## src/rtl/frame_draw_scheduler.sv

```systemverilog
// rtl/frame_draw_scheduler.sv - triangle command queue and per-frame clear/draw/swap sequencer
module frame_draw_scheduler #(
    parameter int          FIFO_DEPTH = 8,
    parameter logic [31:0] BUF_A_ADDR = 32'h0012C000,
    parameter logic [31:0] BUF_B_ADDR = 32'h00000000
) (
    input  logic         clock,
    input  logic         reset,
    input  logic         frame_req,
    input  logic         cmd_valid,
    output logic         cmd_ready,
    input  logic [127:0] cmd_data,
    input  logic         vga_blank_n,
    output logic         drawer_en,
    input  logic         drawer_done,
    output logic [3:0]   opcode,
    output logic [15:0]  ax,
    output logic [15:0]  ay,
    output logic [15:0]  bx,
    output logic [15:0]  by,
    output logic [15:0]  cx,
    output logic [15:0]  cy,
    output logic [31:0]  colour,
    output logic         screen_clear,
    output logic         swap_buffer,
    output logic [31:0]  buffer_addr,
    output logic         busy,
    output logic [15:0]  frame_count
);

    localparam int PTR_W = $clog2(FIFO_DEPTH);
    localparam int CNT_W = PTR_W + 1;
    localparam logic [CNT_W-1:0] FULL_CNT = CNT_W'(FIFO_DEPTH);

    typedef enum logic [2:0] {
        IDLE,
        START_CLEAR,
        WAIT_CLEAR,
        LOAD,
        START_TRI,
        WAIT_TRI,
        WAIT_BLANK,
        SWAP
    } state_t;

    state_t state_q, state_d;

    logic [127:0]     mem_q [FIFO_DEPTH];
    logic [127:0]     mem_d [FIFO_DEPTH];
    logic [PTR_W-1:0] wr_ptr_q, wr_ptr_d;
    logic [PTR_W-1:0] rd_ptr_q, rd_ptr_d;
    logic [CNT_W-1:0] count_q, count_d;
    logic [CNT_W-1:0] remaining_q, remaining_d;
    logic             pending_q, pending_d;
    logic             drawer_en_q, drawer_en_d;
    logic             screen_clear_q, screen_clear_d;
    logic             swap_buffer_q, swap_buffer_d;
    logic [3:0]       opcode_q, opcode_d;
    logic [15:0]      ax_q, ax_d, ay_q, ay_d, bx_q, bx_d;
    logic [15:0]      by_q, by_d, cx_q, cx_d, cy_q, cy_d;
    logic [31:0]      colour_q, colour_d;
    logic             buf_sel_q, buf_sel_d;
    logic [15:0]      frame_count_q, frame_count_d;

    logic             push;
    logic             pop;
    logic [127:0]     head;

    assign cmd_ready = (count_q != FULL_CNT);
    assign push      = cmd_valid && cmd_ready;
    assign pop       = (state_q == LOAD) && (count_q != '0);
    assign head      = mem_q[rd_ptr_q];

    // Queue bookkeeping: pushes accepted in any state, pops only while loading.
    always_comb begin
        mem_d    = mem_q;
        wr_ptr_d = wr_ptr_q;
        rd_ptr_d = rd_ptr_q;
        count_d  = count_q;
        if (push) begin
            mem_d[wr_ptr_q] = cmd_data;
            wr_ptr_d        = wr_ptr_q + PTR_W'(1);
        end
        if (pop) begin
            rd_ptr_d = rd_ptr_q + PTR_W'(1);
        end
        case ({push, pop})
            2'b10:   count_d = count_q + CNT_W'(1);
            2'b01:   count_d = count_q - CNT_W'(1);
            default: count_d = count_q;
        endcase
    end

    // Frame sequencer: next state, one-cycle strobes and held operand registers.
    always_comb begin
        state_d        = state_q;
        remaining_d    = remaining_q;
        pending_d      = pending_q;
        drawer_en_d    = 1'b0;
        screen_clear_d = 1'b0;
        swap_buffer_d  = 1'b0;
        opcode_d       = opcode_q;
        ax_d           = ax_q;
        ay_d           = ay_q;
        bx_d           = bx_q;
        by_d           = by_q;
        cx_d           = cx_q;
        cy_d           = cy_q;
        colour_d       = colour_q;
        buf_sel_d      = buf_sel_q;
        frame_count_d  = frame_count_q;

        case (state_q)
            IDLE: begin
                if (frame_req || pending_q) begin
                    state_d = START_CLEAR;
                end
            end
            START_CLEAR: begin
                // Only what is queued right now belongs to this frame.
                remaining_d    = count_q;
                drawer_en_d    = 1'b1;
                screen_clear_d = 1'b1;
                opcode_d       = 4'd0;
                colour_d       = 32'd0;
                state_d        = WAIT_CLEAR;
            end
            WAIT_CLEAR, WAIT_TRI: begin
                // drawer_en_q high marks the first wait cycle; a done there is stale.
                if (drawer_done && !drawer_en_q) begin
                    state_d = (remaining_q != '0) ? LOAD : WAIT_BLANK;
                end
            end
            LOAD: begin
                if (pop) begin
                    ax_d        = head[15:0];
                    ay_d        = head[31:16];
                    bx_d        = head[47:32];
                    by_d        = head[63:48];
                    cx_d        = head[79:64];
                    cy_d        = head[95:80];
                    colour_d    = head[127:96];
                    remaining_d = remaining_q - CNT_W'(1);
                end
                state_d = START_TRI;
            end
            START_TRI: begin
                drawer_en_d = 1'b1;
                opcode_d    = 4'd1;
                state_d     = WAIT_TRI;
            end
            WAIT_BLANK: begin
                if (!vga_blank_n) begin
                    state_d = SWAP;
                end
            end
            SWAP: begin
                swap_buffer_d = 1'b1;
                buf_sel_d     = !buf_sel_q;
                frame_count_d = frame_count_q + 16'd1;
                state_d       = IDLE;
            end
            default: state_d = IDLE;
        endcase

        // Requests arriving mid-frame collapse into a single follow-on frame.
        if (state_q != IDLE && frame_req) begin
            pending_d = 1'b1;
        end
        if (state_q == IDLE && state_d == START_CLEAR) begin
            pending_d = 1'b0;
        end
    end

    // Control and operand registers with synchronous reset.
    always_ff @(posedge clock) begin
        if (reset) begin
            state_q        <= IDLE;
            wr_ptr_q       <= '0;
            rd_ptr_q       <= '0;
            count_q        <= '0;
            remaining_q    <= '0;
            pending_q      <= 1'b0;
            drawer_en_q    <= 1'b0;
            screen_clear_q <= 1'b0;
            swap_buffer_q  <= 1'b0;
            opcode_q       <= 4'd0;
            ax_q           <= 16'd0;
            ay_q           <= 16'd0;
            bx_q           <= 16'd0;
            by_q           <= 16'd0;
            cx_q           <= 16'd0;
            cy_q           <= 16'd0;
            colour_q       <= 32'd0;
            buf_sel_q      <= 1'b0;
            frame_count_q  <= 16'd0;
        end else begin
            state_q        <= state_d;
            wr_ptr_q       <= wr_ptr_d;
            rd_ptr_q       <= rd_ptr_d;
            count_q        <= count_d;
            remaining_q    <= remaining_d;
            pending_q      <= pending_d;
            drawer_en_q    <= drawer_en_d;
            screen_clear_q <= screen_clear_d;
            swap_buffer_q  <= swap_buffer_d;
            opcode_q       <= opcode_d;
            ax_q           <= ax_d;
            ay_q           <= ay_d;
            bx_q           <= bx_d;
            by_q           <= by_d;
            cx_q           <= cx_d;
            cy_q           <= cy_d;
            colour_q       <= colour_d;
            buf_sel_q      <= buf_sel_d;
            frame_count_q  <= frame_count_d;
        end
    end

    // Queue storage needs no reset; the pointers define which entries are live.
    always_ff @(posedge clock) begin
        mem_q <= mem_d;
    end

    assign drawer_en    = drawer_en_q;
    assign screen_clear = screen_clear_q;
    assign swap_buffer  = swap_buffer_q;
    assign opcode       = opcode_q;
    assign ax           = ax_q;
    assign ay           = ay_q;
    assign bx           = bx_q;
    assign by           = by_q;
    assign cx           = cx_q;
    assign cy           = cy_q;
    assign colour       = colour_q;
    assign buffer_addr  = buf_sel_q ? BUF_B_ADDR : BUF_A_ADDR;
    assign busy         = (state_q != IDLE);
    assign frame_count  = frame_count_q;

endmodule

```

## config.mk

```make
export PLATFORM = asap7
export DESIGN_NAME = frame_draw_scheduler
export DESIGN_NICKNAME = d
export VERILOG_FILES = /design/src/rtl/frame_draw_scheduler.sv
export SDC_FILE = /design/constraint.sdc
export NUM_CORES = 1
export LEC_CHECK = 0
export BUFFER_PORTS_ARGS = -buffer_cell BUFx2_ASAP7_75t_R
export CORE_MARGIN = 2.5
export CORE_UTILIZATION = 60
export CORNER = WC
export DETAILED_ROUTE_END_ITERATION = 8
export HOLD_SLACK_MARGIN = 6.0
export PLACE_DENSITY = 0.8
export SYNTH_ARGS = -nofsm -noshare
export SYNTH_HDL_FRONTEND = slang
export SYNTH_SLANG_ARGS = --single-unit
```

## constraint.sdc

```tcl
# times in ps, capacitances in fF
create_clock -name clock -period 1660 [get_ports clock]
set_clock_uncertainty 10 [all_clocks]
set_input_delay 83 -clock clock [delete_from_list [all_inputs] [get_ports clock]]
set_output_delay 83 -clock clock [all_outputs]
set_load 10 [all_outputs]
```

# After elaboration in Yosys (flattened, before gate mapping)
# Cells that the tools add are included.
dict set report op_classes {
  addsub 6
  n_lt_le_gt_ge 3
  eq_ne 12
  mux 21
  bitwise 2
  reduce_logical 21
}
# op n
set ops {}
lappend ops {{$bwmux W1024} 1}
lappend ops {{$bmux W128 S3} 1}
lappend ops {{$demux W128 S3} 1}
lappend ops {{$mux W128} 3}
lappend ops {{$pmux W32 S2} 1}
lappend ops {{$mux W32} 1}
lappend ops {{$pmux W4 S2} 3}
lappend ops {{$mux W21} 1}
lappend ops {{$pmux W3 S7} 1}
lappend ops {{$add A16 B1 Y16 const B} 1}
lappend ops {{$eq A3 B3 Y1 const B} 4}
lappend ops {{$mux W3} 4}
lappend ops {{$ge A4 B4 Y1 const B} 2}
lappend ops {{$not A3 Y4} 2}
lappend ops {{$reduce_bool A4 Y1} 2}
lappend ops {{$sub A4 B1 Y4 const B} 2}
lappend ops {{$add A3 B1 Y3 const B} 2}
lappend ops {{$eq A3 B1 Y1 const B} 2}
lappend ops {{$eq A3 B2 Y1 const B} 2}
lappend ops {{$logic_and A1 B1 Y1} 6}
lappend ops {{$reduce_bool A2 Y1} 3}
lappend ops {{$reduce_or A2 Y1} 3}
lappend ops {{$add A4 B1 Y4 const B} 1}
lappend ops {{$lt A4 B1 Y1 const B} 1}
lappend ops {{other kinds (11)} 15}
dict set report totals {
  ff_bits 1194
  output_inout_bits 185
}

# Longest topological paths before layout
# Gate-level depths: netlist of the first run.
dict set report logic_depth {
  ltp_word 7
  ltp_mapped 11
  mapped_depth_nobuf 9
}

# Worst setup path after synthesis of the first run
# Ideal clock, no wire load.
dict set report synth_path {
  kind {register to register}
  from {register count_q[0]}
  to {register count_q[2]}
  setup_time_ps 29.9
  arrival_time_ps 515.5
  required_time_ps 1620.1
  path_slack_ps 1104.6
  path_stages_with_launch 12
  path_buffers 3
  synth_period_minus_slack_ps 555.4
  path_cell_list {DFFHQNx1 -> BUFx4f -> AND4x1 -> OR3x1 -> BUFx2 -> BUFx2 -> AOI21x1 -> FAx1 -> INVx1 -> OA211x2 -> OR3x1 -> AOI21x1}
}
dict set report synth_via {
  elab_chain_cells 4
  word_cells_on_any_way 10
}
# element line
set synth_lines {}
lappend synth_lines {{start: declaration} 52} ;# logic [CNT_W-1:0] count_q, count_d;
lappend synth_lines {{start signal: assignment} 201} ;# count_q <= count_d;
lappend synth_lines {{$ne A4 B4 Y1 / $reduce_bool A4 Y1 (equally long branches)} {69, 71}}
lappend synth_lines {{$logic_and A1 B1 Y1 (on tied branches)} {70, 71}}
lappend synth_lines {{$eq A2 B1 Y1 / $eq A2 B2 Y1 (equally long branches)} 87} ;# case ({push, pop})
lappend synth_lines {{$pmux W4 S2 / $reduce_bool A2 Y1 (equally long branches)} --}
# Several ways; a longest one is shown, not always the timed one.
# A chain may end at the register's enable or synchronous reset.

# Final worst setup path of the first run
dict set report layout_path {
  from {register rd_ptr_q[1]}
  to {register by_q[3] (netlist: by[3])}
}
dict set report layout_via {
  elab_chain_cells 4
}
# element line
set layout_lines {}
lappend layout_lines {{start: declaration} 51} ;# logic [PTR_W-1:0] rd_ptr_q, rd_ptr_d;
lappend layout_lines {{start signal: assignment} 200} ;# rd_ptr_q <= rd_ptr_d;
lappend layout_lines {{$not A3 Y4 (implied by the code)} 72} ;# assign head = mem_q[rd_ptr_q];
lappend layout_lines {{$bmux W128 S3} 72}
lappend layout_lines {{$mux W128 (implied by the code) (2 in a row)} 72}
lappend layout_lines {{end signal: assignment} 211} ;# by_q <= by_d;
lappend layout_lines {{end: declaration} 60} ;# logic [15:0] by_q, by_d, cx_q, cx_d, cy_q, cy_d;
# Every way passes these cells. The select of a mux whose other input is x is not followed.

==> results.tsv, run 1 <==
stage	metric	value	unit
clocking	Reg clk slew, reported paths	23	ps
die	core box area	1260	sq um
detailed_routing	vias	51773	
pwr	internal power	1360	uW
synthesis	post-synthesis cell area	761	sq um
place	port bufs	287	
worst_setup_path	Cell Chain, Critical Path	INVx11, BUFx3, BUFx5, NAND2x1, OA211x2, OR4x1, AO21x1	
worst_setup_path	Critical Path RT	1782	ps
worst_setup_path	CP endpoint kind	register	
sta	Rel. slew slack	-0.00183	
grt	GR Overflow Total	0	
clocking	maximum clock path buffer count	3	
pwr	share of power burned in the clock network	0.272	
sta	Final Critical Period	933	ps
sta	Final Hold Fails	0	
grt	global-route usage over all layers	0.113	
sta	Final Setup Violations	0	
die	row cnt	131	
grt	first-pass GRT wire length	24.7	mm
synthesis	count of cell types in the netlist	40	
place	Inst Count DP	6194	
clocking	Root Buffer Master	BUFx8	
worst_setup_path	CP Class	register to register	
sta	RSZ-0062 raised after global routing	no	
die	die area	1650	sq um
finish	# nets final	6456	
synthesis	sequential area share after synthesis	0.456	
place	routability cong.	0.554	
clocking	Post-CTS Resized	0	
pwr	PD cells	2270	nW/um^2
finish	antenna cells	0	
pwr	sw power	470	uW
clocking	# clock sinks	1191	
detailed_routing	Vias/cell	7.73	
finish	commonest cells after routing, fill and taps aside	1188 x DFFHQNx1, 998 x AO21x1, 779 x NOR2x1	
detailed_routing	routed wire length	16.2	mm
sta	worst slew pin tran	321	ps
grt	vias in the first global route	45854	
worst_setup_path	Slowest cell on crit path	DFFHQNx3	
sta	FMAX	1.07	GHz
clocking	CTS tree	built	
sta	period utilisation layout	0.562	
synthesis	cells after synthesis	6015	
clocking	cts bufs inserted	66	
min_path	Hold WC Path Type	input port to register	
die	die width	40.6	um
finish	Synth-to-Final Area Change	6.60	%
clocking	# H-tree levels	3	
worst_setup_path	crit path DAT	1054	ps
pwr	Leak	9.95	uW
detailed_routing	routed length per instance	2.42	um
synthesis	Syn. warnings	1	
detailed_routing	1st-iter DRT viols	1377	
pwr	Net Sw Frac	0.255	
pwr	Sequential Power Share	0.531	
sta	setup tns final	0	ps
run	max cap viols	0	
status	failing checks	max-slew violations	
pwr	worst vdd ir	0.00102	V
worst_setup_path	Critical Path Fanout Max	156	
finish	# fillers	6292	
synthesis	syn avg cell area	0.127	sq um
worst_setup_path	crit-path max cell delay	201	ps
die	Initial Utilization	0.606	
worst_setup_path	crit start category	register	
worst_setup_path	flop2flop setup slack	727	ps
sta	Final Max Slew Viols	5	
finish	most common cell after layout, fill and taps aside	DFFHQNx1	
status	status	finished, violations left	
pwr	Gate power share	0.197	
detailed_routing	DRC errors left	0	
finish	share of layout cells above drive strength 1	0.246	
clocking	Worst-Skew Late Latency	148	ps
place	dpl hpwl	9.27	mm
finish	fin cells	6696	
grt	largest net degree at the start of global routing	157	
die	die extent in y	40.6	um
synthesis	synthesized flop and latch total	1191	
die	I/O Pins	319	
detailed_routing	router iterations before antenna repair	4	
detailed_routing	DRT antenna net count	0	
## cell families (layout without fill, tap and decap cells)
kind of cell,after synthesis,after routing,synth area share
AO/OA/AOI/OAI,1711,1711,0.222
AND/OR/NAND/NOR,1887,1887,0.220
flip-flops,1191,1191,0.456
other,1,31,0.0000575
adder cells (fa/ha/maj),1,1,0.000268
XOR/XNOR,11,11,0.00234
buffers and inverters,1213,1536,0.0992
## worst paths after layout
kind / start / to / cells after the start
min reg2reg: frame_count[9] / frame_count[9] / 1
max: rd_ptr_q[1] / by[3] / 7
max reg2reg: rd_ptr_q[1] / by[3] / 7
min: cmd_valid / count_q[3] / 4
## layer usage
layer  GRT usage  routed length, um  up-vias  share of wire
M7             0                  0        -              0
M6             0                  0        0              0
M5        0.0191                374        2          0.023
M4        0.0252               1980      342           0.12
M3         0.233               7830     3153           0.48
M2         0.271               6030    27973           0.37
M1             -                  -    20303              -
## sequential cells by signal (all words and copies together) (netlist names), 4 cells and up
signal       cells
ax              16
frame_count     16
cy              16
by              16
mem_q         1024
cx              16
bx              16
colour          32
count_q          4
ay              16
remaining_q      4
## timing repair
action                     CTS  global route
hold buffers               387             0
setup buffers                0             0
hold endpoints to repair  1031             0
## cells in the mapped netlist, drive strengths merged
cell type | number | area, sq um
NAND3 | 2 | 0.452
NAND2 | 650 | 56.9
OR2 | 5 | 0.437
OR3 | 74 | 6.47
AO221 | 1 | 0.146
DFFHQN | 1191 | 347
TIELO | 1 | 0.0437
INV | 679 | 29.8
AOI21 | 6 | 0.700
OAI21 | 8 | 0.933
OA21 | 138 | 14.1
AO21 | 998 | 87.3
OA22 | 2 | 0.292
AOI221 | 1 | 0.204
AND3 | 251 | 22.2
AO32 | 33 | 3.85
AND4 | 3 | 0.306
AO22 | 1 | 0.131
XNOR2 | 8 | 1.30
XOR2 | 3 | 0.481
AOI211 | 3 | 0.525
AND2 | 19 | 1.72
OA211 | 520 | 60.7
NOR2 | 780 | 68.3
BUF | 534 | 45.7
FA | 1 | 0.204
OR5 | 5 | 0.598
OR4 | 98 | 10.0
## power groups by stage
stage	registers (uW)	logic (uW)	clock network, uW
floorplan	988	319	0
global placement	997	342	0
detailed placement	998	346	0
CTS	977	362	501
global route	984	383	519
finish	977	363	500
## final cells by class
type                            instances  area, sq um  share of cell area
Sequential cell                      1191          347               0.428
Tap cell                              328         9.56              0.0118
Timing Repair Buffer                  742         56.6              0.0697
Clock buffer                          111         27.9              0.0344
Clock inverter                          4        0.394            0.000485
Tie cell                               31         1.36             0.00167
Multi-Input combinational cell       3610          338               0.417
Inverter                              679         29.9              0.0369
## per-stage QoR
stage	worst slack [ps]	hold WS [ps]	power, uW	util	area, sq um
finish	727	20.7	1840	0.646	811
CTS	764	7.80	1840	0.646	811
global route	711	7.85	1890	0.646	811
floorplan	1105	69.9	1310	-	762
detailed placement	776	75.0	1340	0.601	755
global placement	775	73.3	1340	0.601	755
## worst max-delay path, delay by kind of cell, from the launching register on
| family | cells | cell delay, ps |
|---|---|---|
| and+or+nand+nor | 2 | 89 |
| buffers and inverters | 3 | 437 |
| DFF | 1 | 201 |
| AOI/OAI and AO/OA | 2 | 94 |
(Power assumes the default switching activity.)
==> run 2: changes to the inputs <==
--- a/config.mk
+++ b/config.mk
@@ -7,11 +7,11 @@
 export LEC_CHECK = 0
 export BUFFER_PORTS_ARGS = -buffer_cell BUFx2_ASAP7_75t_R
 export CORE_MARGIN = 2.5
-export CORE_UTILIZATION = 60
+export CORE_UTILIZATION = 55
 export CORNER = WC
 export DETAILED_ROUTE_END_ITERATION = 8
 export HOLD_SLACK_MARGIN = 6.0
-export PLACE_DENSITY = 0.8
+export PLACE_DENSITY = 0.78
 export SYNTH_ARGS = -nofsm -noshare
 export SYNTH_HDL_FRONTEND = slang
 export SYNTH_SLANG_ARGS = --single-unit
==> constraint.sdc (replaced) <==
# times in ps, capacitances in fF
create_clock -name clock -period 750 [get_ports clock]
set_clock_uncertainty 10 [all_clocks]
set_input_delay 37.5 -clock clock [delete_from_list [all_inputs] [get_ports clock]]
set_output_delay 37.5 -clock clock [all_outputs]
set_load 10 [all_outputs]
==> results.tsv, run 2 (same netlist as run 1, synthesis figures left out) <==
stage	metric	value	unit
worst_setup_path	Reg2Reg Depth	6	
worst_setup_path	FF-to-FF End	mem_q[191]	
sta	worst slew pin tran	308	ps
worst_setup_path	crit-path max cell delay	127	ps
die	row cnt	137	
clocking	setup bufs post-CTS	0	
pwr	PD cells	4910	nW/um^2
grt	largest net degree at the start of global routing	101	
finish	post-layout util	0.609	
detailed_routing	DRC errors left	0	
worst_setup_path	Critical Path Fanout Max	53	
min_path	Hold WC Path Type	input port to register	
sta	setup tns final	0	ps
worst_setup_path	CP endpoint kind	register	
min_path	hold path cells	5	
grt	vias in the first global route	47827	
worst_setup_path	Cell Chain, Critical Path	NOR2x1, AND2x2, BUFx6f, NOR2x1, AO21x1, BUFx2	
worst_setup_path	crit path DAT	742	ps
finish	number of flip-flops in the largest register	1024	
pwr	Gate power share	0.206	
worst_setup_path	CP Class	register to register	
die	die width	42.2	um
run	max cap viols	0	
place	dpl hpwl	10.0	mm
sta	Final Hold Fails	0	
pwr	internal power	3030	uW
clocking	CTS tree	built	
pwr	sw power	1070	uW
sta	period utilisation layout	0.818	
sta	Rel. slew slack	0.0375	
die	die area	1780	sq um
die	Initial Utilization	0.554	
sta	worst hold slack	24.3	ps
detailed_routing	routed length per instance	2.41	um
sta	RSZ-0062 raised after global routing	no	
worst_setup_path	crit start category	register	
sta	FMAX	1.63	GHz
worst_setup_path	Slowest cell on crit path	AND2x2	
pwr	Net Sw Frac	0.260	
sta	Final Max Slew Viols	0	
finish	Synth-to-Final Area Change	9.93	%
worst_setup_path	cell mode on critical path	NOR2x1	
detailed_routing	Vias/cell	7.60	
pwr	Total Power	4110	uW
finish	# fillers	6686	
detailed_routing	vias	53526	
pwr	worst vdd ir	0.00298	V
clocking	maximum clock path buffer count	3	
die	I/O Pins	319	
grt	first-pass GRT wire length	25.9	mm
detailed_routing	1st-iter DRT viols	1324	
clocking	Reg clk slew, reported paths	24	ps
grt	GR Overflow Total	0	
pwr	share of power burned in the clock network	0.269	
place	routability cong.	0.546	
clocking	cts bufs inserted	67	
grt	global-route usage over all layers	0.110	
status	status	complete, no violations	
detailed_routing	router iterations before antenna repair	4	
sta	Final Critical Period	613	ps
worst_setup_path	crit path from	wr_ptr_q[1]	
detailed_routing	routed wire length	17.0	mm
finish	antenna cells	0	
clocking	# clock sinks	1191	
finish	most common cell after layout, fill and taps aside	DFFHQNx1	
sta	worst setup margin	137	ps
finish	commonest cells after routing, fill and taps aside	1188 x DFFHQNx1, 1010 x BUFx2, 998 x AO21x1	
pwr	Leak	10.4	uW
clocking	Root Buffer Master	BUFx8	
place	port bufs	287	
die	die extent in y	42.2	um
clocking	Worst-Skew Late Latency	150	ps
die	core box area	1370	sq um
worst_setup_path	flop2flop setup slack	137	ps
pwr	Sequential Power Share	0.525	
clocking	# H-tree levels	3	
finish	Reg with most FFs	mem_q	
min_path	Hold Startpoint	reset	
place	Setup WS pre-CTS	173	ps
sta	Final Setup Violations	0	
worst_setup_path	Critical Path RT	878	ps
detailed_routing	DRT antenna net count	0	
worst_setup_path	worst flop-to-flop path startpoint	wr_ptr_q[1]	
min_path	Min-Delay Endpoint	opcode[0]	
finish	# nets final	6786	
finish	share of layout cells above drive strength 1	0.283	
-- run 2: cell types whose count changed in the layout (fill, tap and decap cells not counted), sizes merged --
cell     before   now
BUF         853  1179
CKINVDC       0     1
INV         683   691
-- run 2: what timing repair did --
action / CTS / global route
endpoints found under the hold margin: 1037 / 0
hold buffers: 659 / 0
gates resized for setup: 0 / 0
-- run 2: layout make-up --
class	instances	area, sq um	share of cell area
sequential	1191	347	0.415
timing repair buffer	1071	81.3	0.0972
clock buffer	108	27.0	0.0323
multi-input combinational	3610	338	0.404
clock inverter	13	1.43	0.00171
tap	343	10.0	0.0120
tie	31	1.36	0.00162
inverter	679	29.9	0.0358
-- run 2: routing by layer --
| layer | vias up | track usage | wire length, um |
|---|---|---|---|
| M1 | 20970 | - | - |
| M2 | 28885 | 0.261 | 6250 |
| M3 | 3327 | 0.229 | 8300 |
| M4 | 344 | 0.0254 | 2080 |
| M5 | 0 | 0.0175 | 343 |
| M6 | 0 | 0 | 0 |
| M7 | - | 0 | 0 |
-- run 2: stage by stage --
| step | instances | cell area [sq um] |
|---|---|---|
| 6_report | 7046 | 837 |
| 5_1_grt | 7046 | 837 |
| 4_1_cts | 7046 | 837 |
| 3_5_place_dp | 6266 | 760 |
| 3_3_place_gp | 6266 | 760 |
| 2_1_floorplan | 6045 | 762 |
-- run 2: worst max-delay path by stage --
stage / endpoint / cells past startpoint / slack (ps)
2_1_floorplan: count_q[2] / 11 / 195
3_3_place_gp: bx[13] / 5 / 182
3_5_place_dp: by[11] / 5 / 173
4_1_cts: mem_q[153] / 6 / 144
5_1_grt: mem_q[179] / 6 / 116
6_report: mem_q[191] / 6 / 137
-- run 2: critical path: cells and delay by family, from the launching register on --
family,cells,cell delay [ps]
AOI/OAI and AO/OA,1,39
DFF,1,119
buffers and inverters,2,137
and+or+nand+nor,3,270
-- run 2: power groups by stage --
stage	sequential (uW)	clock [uW]	combinational, uW
2_1_floorplan	2180	0	699
3_3_place_gp	2200	0	754
3_5_place_dp	2200	0	764
4_1_cts	2160	1110	842
5_1_grt	2170	1150	894
6_report	2160	1100	848
